`src/rtl/traffic_light_monitor.sv`:
```
// Passive checker of the NS/EW lamp buses: decodes each ticked sample into a phase
// and flags illegal, conflicting, out-of-order and mistimed phases.
// Latency: one clk edge per tick sample. Backpressure: none; it only observes.
module traffic_light_monitor #(
    parameter int GREEN_TICKS  = 6,
    parameter int YELLOW_TICKS = 2,
    parameter int ALLRED_TICKS = 2,
    parameter int TOL          = 0
) (
    input  logic       clk,
    input  logic       reset,
    input  logic       tick,
    input  logic       clear,
    input  logic [2:0] ns_light,
    input  logic [2:0] ew_light,
    output logic       fault,
    output logic [2:0] fault_code,
    output logic [7:0] fault_count,
    output logic [2:0] phase,
    output logic       synced,
    output logic [7:0] cycle_count
);

    typedef enum logic [2:0] {
        P0    = 3'd0,
        P1    = 3'd1,
        P2    = 3'd2,
        P3    = 3'd3,
        P4    = 3'd4,
        P5    = 3'd5,
        P_UNK = 3'd7
    } phase_t;

    localparam logic [2:0] C_NONE     = 3'd0;
    localparam logic [2:0] C_ILLEGAL  = 3'd1;
    localparam logic [2:0] C_CONFLICT = 3'd2;
    localparam logic [2:0] C_BADSEQ   = 3'd3;
    localparam logic [2:0] C_SHORT    = 3'd4;
    localparam logic [2:0] C_LONG     = 3'd5;

    phase_t     phase_q, phase_n, obs, succ;
    logic [3:0] dwell_q, dwell_n;
    logic       long_q, long_n;
    logic       synced_n;
    logic       cyc_inc;
    logic [2:0] code_n;
    logic       ns_ok, ew_ok, ns_red, ew_red;

    function automatic int exp_dwell(input phase_t p);
        case (p)
            P0, P3:  exp_dwell = GREEN_TICKS;
            P1, P4:  exp_dwell = YELLOW_TICKS;
            default: exp_dwell = ALLRED_TICKS;
        endcase
    endfunction

    always_comb begin
        ns_ok  = (ns_light == 3'b001) || (ns_light == 3'b010) || (ns_light == 3'b100);
        ew_ok  = (ew_light == 3'b001) || (ew_light == 3'b010) || (ew_light == 3'b100);
        ns_red = (ns_light == 3'b100);
        ew_red = (ew_light == 3'b100);
        succ   = (phase_q == P5) ? P0 : phase_t'(phase_q + 3'd1);

        // All-red is ambiguous; only a synced tracker coming out of EW traffic calls it P5.
        if (ew_red && ns_light == 3'b001)      obs = P0;
        else if (ew_red && ns_light == 3'b010) obs = P1;
        else if (ns_red && ew_light == 3'b001) obs = P3;
        else if (ns_red && ew_light == 3'b010) obs = P4;
        else if (synced && (phase_q == P4 || phase_q == P5)) obs = P5;
        else                                    obs = P2;
    end

    always_comb begin
        code_n   = C_NONE;
        phase_n  = phase_q;
        dwell_n  = dwell_q;
        synced_n = synced;
        long_n   = long_q;
        cyc_inc  = 1'b0;
        if (tick) begin
            if (!(ns_ok && ew_ok) || (!ns_red && !ew_red)) begin
                code_n   = (!(ns_ok && ew_ok)) ? C_ILLEGAL : C_CONFLICT;
                phase_n  = P_UNK;
                dwell_n  = 4'd0;
                synced_n = 1'b0;
                long_n   = 1'b0;
            end else if (phase_q == P_UNK) begin
                phase_n  = obs;
                dwell_n  = 4'd1;
                synced_n = 1'b0;
                long_n   = 1'b0;
            end else if (obs == phase_q) begin
                dwell_n = (dwell_q == 4'd15) ? 4'd15 : dwell_q + 4'd1;
                if (synced && !long_q &&
                    int'(dwell_n) >= exp_dwell(phase_q) + TOL + 1) begin
                    code_n = C_LONG;
                    long_n = 1'b1;
                end
            end else begin
                if (obs == succ) begin
                    if (synced && int'(dwell_q) < exp_dwell(phase_q) - TOL)
                        code_n = C_SHORT;
                    synced_n = 1'b1;
                end else begin
                    if (synced)
                        code_n = C_BADSEQ;
                    synced_n = 1'b0;
                end
                cyc_inc = (phase_q == P5) && (obs == P0);
                phase_n = obs;
                dwell_n = 4'd1;
                long_n  = 1'b0;
            end
        end
    end

    always_ff @(posedge clk or posedge reset) begin
        if (reset) begin
            phase_q     <= P_UNK;
            dwell_q     <= 4'd0;
            long_q      <= 1'b0;
            synced      <= 1'b0;
            fault       <= 1'b0;
            fault_code  <= 3'd0;
            fault_count <= 8'd0;
            cycle_count <= 8'd0;
        end else begin
            if (cyc_inc)
                cycle_count <= cycle_count + 8'd1;
            if (clear) begin
                // A fault seen on the clearing sample survives as the first new fault.
                phase_q     <= P_UNK;
                dwell_q     <= 4'd0;
                long_q      <= 1'b0;
                synced      <= 1'b0;
                fault       <= (code_n != C_NONE);
                fault_code  <= code_n;
                fault_count <= (code_n != C_NONE) ? 8'd1 : 8'd0;
            end else begin
                phase_q <= phase_n;
                dwell_q <= dwell_n;
                long_q  <= long_n;
                synced  <= synced_n;
                if (code_n != C_NONE) begin
                    fault <= 1'b1;
                    if (!fault)
                        fault_code <= code_n;
                    if (fault_count != 8'd255)
                        fault_count <= fault_count + 8'd1;
                end
            end
        end
    end

    assign phase = phase_q;

endmodule
```
`config.mk`:
```
export PLATFORM = ihp-sg13g2
export DESIGN_NAME = traffic_light_monitor
export DESIGN_NICKNAME = d
export VERILOG_FILES = /design/src/rtl/traffic_light_monitor.sv
export SDC_FILE = /design/constraint.sdc
export NUM_CORES = 1
export LEC_CHECK = 0
export ABC_AREA = 1
export BUFFER_PORTS_ARGS = -buffer_cell sg13g2_buf_1
export CORE_MARGIN = 20
export CORE_UTILIZATION = 25
export DETAILED_ROUTE_END_ITERATION = 8
export REMOVE_ABC_BUFFERS = 1
export SETUP_SLACK_MARGIN = 0.2
export SYNTH_ARGS = -nofsm -noshare
export SYNTH_HDL_FRONTEND = slang
export SYNTH_SLANG_ARGS = --single-unit
```
`constraint.sdc`:
```
create_clock -name clk -period 2.9 [get_ports clk]
set_clock_uncertainty 0.05 [all_clocks]
set_input_delay 0.29 -clock clk [delete_from_list [all_inputs] [get_ports clk]]
set_output_delay 0.29 -clock clk [all_outputs]
set_load 0.005 [all_outputs]
```
==> results of run 1 <==
[per-stage QoR]
stage / instance area, um^2 / std cells / worst slack, ns
after floorplan: 3279 / 246 / 1.125
after global placement: 3562 / 285 / 0.7875
after detailed placement: 3562 / 285 / 0.7150
after CTS: 3709 / 297 / 0.8706
after global routing: 3709 / 297 / 0.5714
final: 3709 / 297 / 0.8713
[logic make-up after synthesis]
| logic type | Yosys count | synth area share [%] |
|---|---|---|
| flops | 29 | 42.83 |
| compound gates | 22 | 6.125 |
| buf+inv | 39 | 7.604 |
| xor+xnor | 11 | 4.814 |
| simple gates | 148 | 38.62 |
[state kept, by name, summed over array words and instances, names as in the netlist]
signal       cells
cycle_count      8
fault_count      8
dwell_q          4
fault_code       3
phase            3
fault            1
long_q           1
synced           1
[Yosys cell counts (all sizes together)]
cell type | number | share of area (%)
nand3b | 1 | 0.38
a22oi | 2 | 0.65
inv | 36 | 6.5
and3 | 1 | 0.38
dfrbpq | 29 | 43
xnor2 | 8 | 3.5
buf | 3 | 1.1
nor2 | 30 | 6.8
nor2b | 6 | 1.8
nand3 | 32 | 8.8
o21ai | 9 | 2.5
nand2b | 8 | 2.4
a21oi | 11 | 3.0
nand4 | 2 | 0.66
nor3 | 11 | 3.9
xor2 | 3 | 1.3
nand2 | 57 | 14
[power groups by stage]
stage / registers (uW) / logic [uW] / clock network [uW]
final: 556 / 58.2 / 217
after global routing: 556 / 66.5 / 244
after CTS: 557 / 59.6 / 225
after detailed placement: 562 / 59.5 / 0
after global placement: 562 / 58.8 / 0
after floorplan: 561 / 36.3 / 0
[per-layer routing]
metal / track usage (%) / wire (um) / share of wire (%)
Metal2: 9.559 / 3249 / 53
Metal5: 0 / 0 / 0
Metal4: 0 / 142 / 2.3
Metal3: 5.752 / 2691 / 44
[layout make-up]
cell class	instances	area share, %
multi-input cells	181	44.32
flip-flops and latches	29	38.31
repair buffers	39	7.632
inverters	36	5.773
clock buffers	9	3.523
clock inverters	3	0.4403
[final timing paths]
check,startpoint,endpoint,cells past startpoint
worst max-delay path,phase[1]$_DFFE_PP1P_,fault_count[3]$_DFFE_PP0P_,12
worst min-delay path,cycle_count[7]$_DFFE_PP0P_,cycle_count[7]$_DFFE_PP0P_,1
worst max register to register,phase[1]$_DFFE_PP1P_,fault_count[3]$_DFFE_PP0P_,12
worst min register to register,cycle_count[7]$_DFFE_PP0P_,cycle_count[7]$_DFFE_PP0P_,1
max in group asynchronous,reset,fault_code[1]$_DFFE_PP0P_,4
min in group asynchronous,reset,cycle_count[4]$_DFFE_PP0P_,2
==> out/metrics.yaml, run 1 <==
run_status:
  status: "finished clean"
cts:
  cts-buffers-inserted: 9
  h-tree-depth: 3
  cts.clk_slew.worst_paths_ns: 0.04
  cts.sinks: 29
  holdBufCountCts: 0
  cts_buffer_depth: 2
  insertion_delay_ns: 0.22
  ctsResizeCount: 0
  cts_tree: "done"
  postCtsSetupBuffers: 0
  clock-root-buffer: "buf_4"
routing:
  totalWireLength_um: 6083
  vias_per_cell: 5.569
  dr.pass1.iters: 4
  drt_iter0_drc: 89
  ant_nets: 0
  drc: 0
  num_vias: 1654
  wl_per_cell_um: 20.48
sta:
  rsz0062_at_grt: "no"
  finalSetupViolations: 0
  drv_fanout: 0
  fin_tns_setup_ns: 0
  slew-limit-headroom_pct: 87.95
  min_period_over_period_pct: 69.96
  tightest_slew_ns: 0.3021
  hold_violations: 0
  fin_crit_ns: 2.029
  drv_slew: 0
  fmax_mhz: 492.9
  hold_ws_ns: 0.2415
layout:
  multiInputGateArea_mm2: 0.001644
  fill_cells: 875
  syn2layout_area_growth_pct: 11.82
  final_common_cell: "nand2_1"
  final_cell_mix: "nand2_1, buf_1, inv_1"
  ff_latch_area_mm2: 0.001421
  fin_util_pct: 29.49
  antenna_cells: 0
  drive_gt1_share_pct: 11.45
  final_nets: 306
pwr:
  p_sw_share_pct: 17.26
  p_leak_uw: 0.5609
  p_int_uw: 687.2
  peakVddDrop_v: 0.001305
  p_total_uw: 831.2
  pwr-share-clk_pct: 26.1
  switchingPower_uw: 143.4
  comb_power_share_pct: 7.0
  pwr-share-seq_pct: 66.9
  powerDensity_mw_per_mm2: 224.1
synth:
  synth_cell_type_count: 25
  synth-seq-cells: 29
  syn_area_mm2: 0.003317
  synth.avg_cell_area_um2: 13.32
  synth_seq_area_share_pct: 42.83
  synthCells: 249
  yosysWarnings: 1
die:
  die-area_mm2: 0.02408
  die_y_um: 155.2
  initial_core_util_pct: 26.37
  die_x_um: 155.2
  tap_cells: 0
  core_area_mm2: 0.01258
  row_count: 29
  io_pins: 34
critical_path:
  crit_buf_inv: 0
  critPathKind: "flop to flop"
  crit_path_max_incr_delay_ns: 0.29
  rrSetupSlack_ns: 0.87
  cp_top_family: "simple AND/OR/NAND/NOR gates"
  crit_path_max_fanout: 7
  start_kind: "flop"
  cp_data_required_time_ns: 2.95
  critPathArrivalTime_ns: 2.08
  cp_cell_sequence: "nand3_1 > nand2_2 > nand3_1 > xnor2_1 > nand3_1 > nand3_1 > nand2_1 > nand2_1 > nand3_1 > nand2_2 > nand3_1 > nand2_1"
  slowest_stage: "nand3_1"
  worst_setup_path_end_kind: "flop"
  cpMostUsedCell: "nand3_1"
global_route:
  grt_pass1_vias: 1658
  antenna_found_initial: 0
  overflow: 0
  grt_pass1_wl_um: 9914
  grt_max_degree: 9
  gr-usage-all-layers_pct: 3.712
placed_design:
  portBuffers: 33
  dp_hpwl_um: 4974
  finalWeightedCongestion: 0.4929
flow_run:
  max_cap_violations: 0
hold_path:
  hp-class: "flop to flop"
(Power assumes the default switching activity.)
==> inputs of run 2 (changes only) <==
==> constraint.sdc (replaced) <==
create_clock -name clk -period 1.8 [get_ports clk]
set_clock_uncertainty 0.05 [all_clocks]
set_input_delay 0.18 -clock clk [delete_from_list [all_inputs] [get_ports clk]]
set_output_delay 0.18 -clock clk [all_outputs]
set_load 0.005 [all_outputs]
==> run 2 against run 1 <==
Critical path type unchanged. Largest cell class unchanged. Sequential power grew 61%. Via count grew 7.1%. Worst setup slack lost 0.73 ns.
==> out/metrics.yaml, run 2 (synthesis gave the netlist of run 1 again) <==
run_status:
  status: "finished clean"
die:
  initial_core_util_pct: 26.37
  die-area_mm2: 0.02408
  core_area_mm2: 0.01258
  row_count: 29
  die_y_um: 155.2
  tap_cells: 0
  io_pins: 34
  die_x_um: 155.2
critical_path:
  regToRegEndpoint: "fault_count[1]$_DFFE_PP0P_"
  cp_data_required_time_ns: 1.86
  critPathArrivalTime_ns: 1.72
  critPathKind: "flop to flop"
  reg2reg_from: "phase[2]$_DFFE_PP1P_"
  start_kind: "flop"
  reg2reg_depth: 15
  crit_path_max_fanout: 5
  cp-startpoint: "phase[2]$_DFFE_PP1P_"
  rrSetupSlack_ns: 0.14
  worst_setup_path_end_kind: "flop"
  cp-endpoint: "fault_count[1]$_DFFE_PP0P_"
cts:
  cts_buffer_depth: 2
  h-tree-depth: 3
  clock-root-buffer: "buf_4"
  cts.clk_slew.worst_paths_ns: 0.04
  holdBufCountCts: 0
  cts_tree: "done"
  insertion_delay_ns: 0.22
  cts-buffers-inserted: 9
  cts.sinks: 29
sta:
  hold_violations: 0
  fmax_mhz: 602.9
  drv_slew: 0
  finalSetupViolations: 0
  rsz0062_at_grt: "yes"
  fin_crit_ns: 1.659
  min_period_over_period_pct: 92.14
  tightest_slew_ns: 0.2272
  drv_fanout: 0
  fin_tns_setup_ns: 0
  slew-limit-headroom_pct: 90.94
pwr:
  peakVddDrop_v: 0.004109
  pwr-share-seq_pct: 66.0
  comb_power_share_pct: 8.4
  p_leak_uw: 0.5384
  p_sw_share_pct: 17.53
  powerDensity_mw_per_mm2: 330.6
  switchingPower_uw: 238.3
  p_int_uw: 1120
  pwr-share-clk_pct: 25.6
routing:
  vias_per_cell: 5.255
  num_vias: 1771
  wl_metal2_um: 3607
  drt_iter0_drc: 82
  wl_per_cell_um: 19.22
  totalWireLength_um: 6478
  drc: 0
  ant_nets: 0
  metal4_length_um: 70
  wl_metal3_um: 2800
  dr.pass1.iters: 4
layout:
  final_cell_mix: "buf_1, nand2_1, nand3_1, inv_1, dfrbpq_1"
  drive_gt1_share_pct: 17.21
  largestRegisters: "cycle_count (8), fault_count (8), dwell_q (4)"
  final_nets: 346
  syn2layout_area_growth_pct: 23.96
  fill_cells: 874
  final_common_cell: "buf_1"
  fin_cells: 337
  antenna_cells: 0
placed_design:
  dp.cells: 305
  portBuffers: 33
  finalWeightedCongestion: 0.4890
  dp_hpwl_um: 5076
global_route:
  gr-usage-all-layers_pct: 3.791
  overflow: 0
  antenna_found_initial: 0
  grt_pass1_vias: 1717
  grt_pass1_wl_um: 10070
  grt_max_degree: 9
hold_path:
  hp-class: "primary input to flop"
flow_run:
  max_cap_violations: 0
-- run 2: final cells by class --
type,count,area (um^2),share of cell area (%)
clock inverter,3,16.33,0.3972
clock buffer,9,130.6,3.177
timing repair buffer,79,613.3,14.92
sequential,29,1422,34.60
multi-input combinational,181,1713,41.66
inverter,36,215.9,5.252
-- run 2: worst max-delay path: stages, from the launching register on --
cell and delay (ns):
dfrbpq_2 0.19, inv_2 0.03, nand3_1 0.11, buf_2 0.12
nand2_2 0.04, nand3_1 0.13, xnor2_1 0.10, nand3_1 0.13
nand3_1 0.08, nand2_1 0.09, nand2_2 0.04, buf_2 0.08
nor2b_2 0.16, nor2_2 0.09, nor2_2 0.07, nor2_2 0.03
-- run 2: per-stage QoR --
| step | power (uW) | cell area [um^2] | worst slack [ns] | hold slack, ns | utilization (%) |
|---|---|---|---|---|---|
| finish | 1359 | 4111 | 0.1414 | 0.1064 | 32.69 |
| floorplan | 962.7 | 3279 | 0.1348 | 0.1827 | - |
| CTS | 1364 | 3977 | 0.1754 | 0.1087 | 31.63 |
| global route | 1415 | 4111 | -0.006237 | 0.09811 | 32.69 |
| global placement | 1009 | 3725 | -0.05413 | 0.2175 | 29.62 |
| detailed placement | 1010 | 3725 | -0.05771 | 0.2205 | 29.62 |
-- run 2: power by group through the flow --
stage,registers [uW],logic [uW],clock network (uW)
3_5_place_dp,906,104,0
2_1_floorplan,904,58.5,0
4_1_cts,896,109,359
3_3_place_gp,906,104,0
5_1_grt,897,128,389
6_report,897,115,347
-- run 2: how the worst min path moves through the flow --
stage                     cells past startpoint                          to                  startpoint
final                                         2  fault_count[7]$_DFFE_PP0P_                       clear
after global routing                          2  fault_count[7]$_DFFE_PP0P_                       clear
after CTS                                     2  fault_count[7]$_DFFE_PP0P_                       clear
after detailed placement                      1  cycle_count[7]$_DFFE_PP0P_  cycle_count[7]$_DFFE_PP0P_
after global placement                        1  cycle_count[7]$_DFFE_PP0P_  cycle_count[7]$_DFFE_PP0P_
after floorplan                               1  fault_count[7]$_DFFE_PP0P_                       clear
-- run 2: layer usage --
metal   GRT usage [%]  vias up  part of all wire, %
Metal1              -      996                    -
Metal2          10.00      757                   56
Metal3          5.693       18                   43
Metal4              0        0                  1.1
Metal5              0        -                    0
-- run 2: what timing repair did --
action,4_1_cts,5_1_grt
pin swaps,8,16
gates resized for setup,5,18
endpoints found under the hold margin,0,0
setup buffers,12,8
setup endpoints to repair,10,22
==> inputs of run 3 (changes only) <==
--- a/config.mk
+++ b/config.mk
@@ -10,6 +10,7 @@
 export CORE_MARGIN = 20
 export CORE_UTILIZATION = 25
 export DETAILED_ROUTE_END_ITERATION = 8
+export PLACE_DENSITY = 0.39
 export REMOVE_ABC_BUFFERS = 1
 export SETUP_SLACK_MARGIN = 0.2
 export SYNTH_ARGS = -nofsm -noshare
==> run 3 against run 2 <==
Critical path depth rose by 2. Maximum frequency fell by 0.22%. Flip-flop and latch count did not move. Largest cell class unchanged. Count of clock-buffer cells in the layout did not move. Core utilization did not move. Critical endpoint is now fault_count[3]$_DFFE_PP0P_. Register-to-register slack barely moved.
==> out/metrics.yaml, run 3 (synthesis gave the netlist of run 1 again) <==
routing:
  wl_per_cell_um: 19.49
  drc: 0
  wl_metal3_um: 2787
  metal4_length_um: 35
  drt_iter0_drc: 56
  dr.pass1.iters: 4
  wl_metal2_um: 3785
  vias_per_cell: 5.142
  ant_nets: 0
  num_vias: 1743
  totalWireLength_um: 6607
layout:
  ff_latch_area_mm2: 0.001421
  syn2layout_area_growth_pct: 23.96
  multiInputGateArea_mm2: 0.001702
  antenna_cells: 0
  fill_cells: 889
  fin_util_pct: 32.69
  final_cell_mix: "buf_1, nand2_1, nand3_1, inv_1, dfrbpq_1"
  largestRegisters: "cycle_count (8), fault_count (8), dwell_q (4)"
  final_nets: 348
  drive_gt1_share_pct: 15.93
  final_common_cell: "buf_1"
cts:
  holdBufCountCts: 0
  cts.clk_slew.worst_paths_ns: 0.04
  cts-buffers-inserted: 9
  clock-root-buffer: "buf_4"
  h-tree-depth: 3
  cts_tree: "done"
  cts.sinks: 29
  insertion_delay_ns: 0.22
  cts_buffer_depth: 2
hold_path:
  hp-class: "primary input to flop"
die:
  die_x_um: 155.2
  die_y_um: 155.2
  tap_cells: 0
  die-area_mm2: 0.02408
  core_area_mm2: 0.01258
  initial_core_util_pct: 26.37
  row_count: 29
  io_pins: 34
sta:
  finalSetupViolations: 0
  rsz0062_at_grt: "yes"
  setup_slack_ns: 0.1377
  tightest_slew_ns: 0.2398
  fin_tns_setup_ns: 0
  drv_slew: 0
  slew-limit-headroom_pct: 90.44
  fmax_mhz: 601.6
  min_period_over_period_pct: 92.35
  drv_fanout: 0
  fin_crit_ns: 1.662
  hold_violations: 0
critical_path:
  cp_data_required_time_ns: 1.86
  cp_top_family: "simple AND/OR/NAND/NOR gates"
  crit_path_max_fanout: 7
  critPathKind: "flop to flop"
  cp_cell_sequence: "inv_2 > nand3_1 > nand2b_1 > nand2_2 > nand2_2 > buf_1 > nand2_1 > nand2_1 > nand3_1 > buf_1 > nor3_1 > nor2_2 > nand3_1 > buf_8 > nand2_2 > nand3_1 > nand2_2"
  worst_setup_path_end_kind: "flop"
  critPathArrivalTime_ns: 1.72
  slowest_stage: "dfrbpq_1"
  crit_path_max_incr_delay_ns: 0.18
  start_kind: "flop"
  crit_buf_inv: 4
placed_design:
  place_ws_ns: -0.06302
  dp_hpwl_um: 5176
  finalWeightedCongestion: 0.4720
  portBuffers: 33
pwr:
  powerDensity_mw_per_mm2: 331.8
  comb_power_share_pct: 8.4
  pwr-share-seq_pct: 65.7
  p_sw_share_pct: 17.83
  p_leak_uw: 0.5370
  switchingPower_uw: 243.2
  peakVddDrop_v: 0.002794
  pwr-share-clk_pct: 25.9
  p_int_uw: 1120
global_route:
  gr-usage-all-layers_pct: 3.887
  antenna_found_initial: 0
  overflow: 0
  grt_pass1_wl_um: 10450
  grt_max_degree: 9
  grt_pass1_vias: 1816
flow_run:
  max_cap_violations: 0
run_status:
  status: "finished clean"
-- run 3: final timing paths --
kind                                             from                    endpoint  slack, ns  cells after the start
setup / recovery                 phase[2]$_DFFE_PP1P_  fault_count[3]$_DFFE_PP0P_       0.14                     17
hold / removal                                  clear  fault_count[7]$_DFFE_PP0P_       0.17                      2
setup reg to reg                 phase[2]$_DFFE_PP1P_  fault_count[3]$_DFFE_PP0P_       0.14                     17
hold reg to reg            cycle_count[7]$_DFFE_PP0P_  cycle_count[7]$_DFFE_PP0P_       0.23                      1
max in group asynchronous                       reset           fault$_DFFE_PP0P_       1.00                      4
min in group asynchronous                       reset  fault_count[5]$_DFFE_PP0P_       0.28                      2
-- run 3: final cells by class --
cell class	count	share of cell area, %
flip-flops and latches	29	34.55
multi-input cells	181	41.39
clock inverters	3	0.3972
inverters	36	5.252
clock buffers	9	3.177
repair buffers	81	15.23
-- run 3: power by group through the flow --
stage	Clock (uW)	Sequential, uW	Combinational, uW
after floorplan	0	904	58.5
after global routing	387	897	129
after global placement	0	906	107
after detailed placement	0	906	105
after CTS	361	896	110
final	354	896	114
-- run 3: per-stage QoR --
| step | power, uW | hold WS, ns | std cells | area (um^2) |
|---|---|---|---|---|
| final | 1364 | 0.1722 | 339 | 4111 |
| after detailed placement | 1011 | 0.2224 | 308 | 3747 |
| after CTS | 1367 | 0.1758 | 333 | 4008 |
| after floorplan | 962.7 | 0.1827 | 246 | 3279 |
| after global routing | 1413 | 0.1793 | 339 | 4111 |
| after global placement | 1013 | 0.2180 | 308 | 3747 |
-- run 3: what timing repair did --
item,in CTS,in global routing
pin swaps,5,12
setup buffers,13,6
resized for setup,5,14
endpoints found under the setup margin,10,20
-- run 3: layer usage --
layer,global-route usage (%),part of all wire (%),vias up
Metal5,0,0,-
Metal4,0,0.53,0
Metal3,6.073,42,12
Metal2,9.942,57,740
Metal1,-,-,991
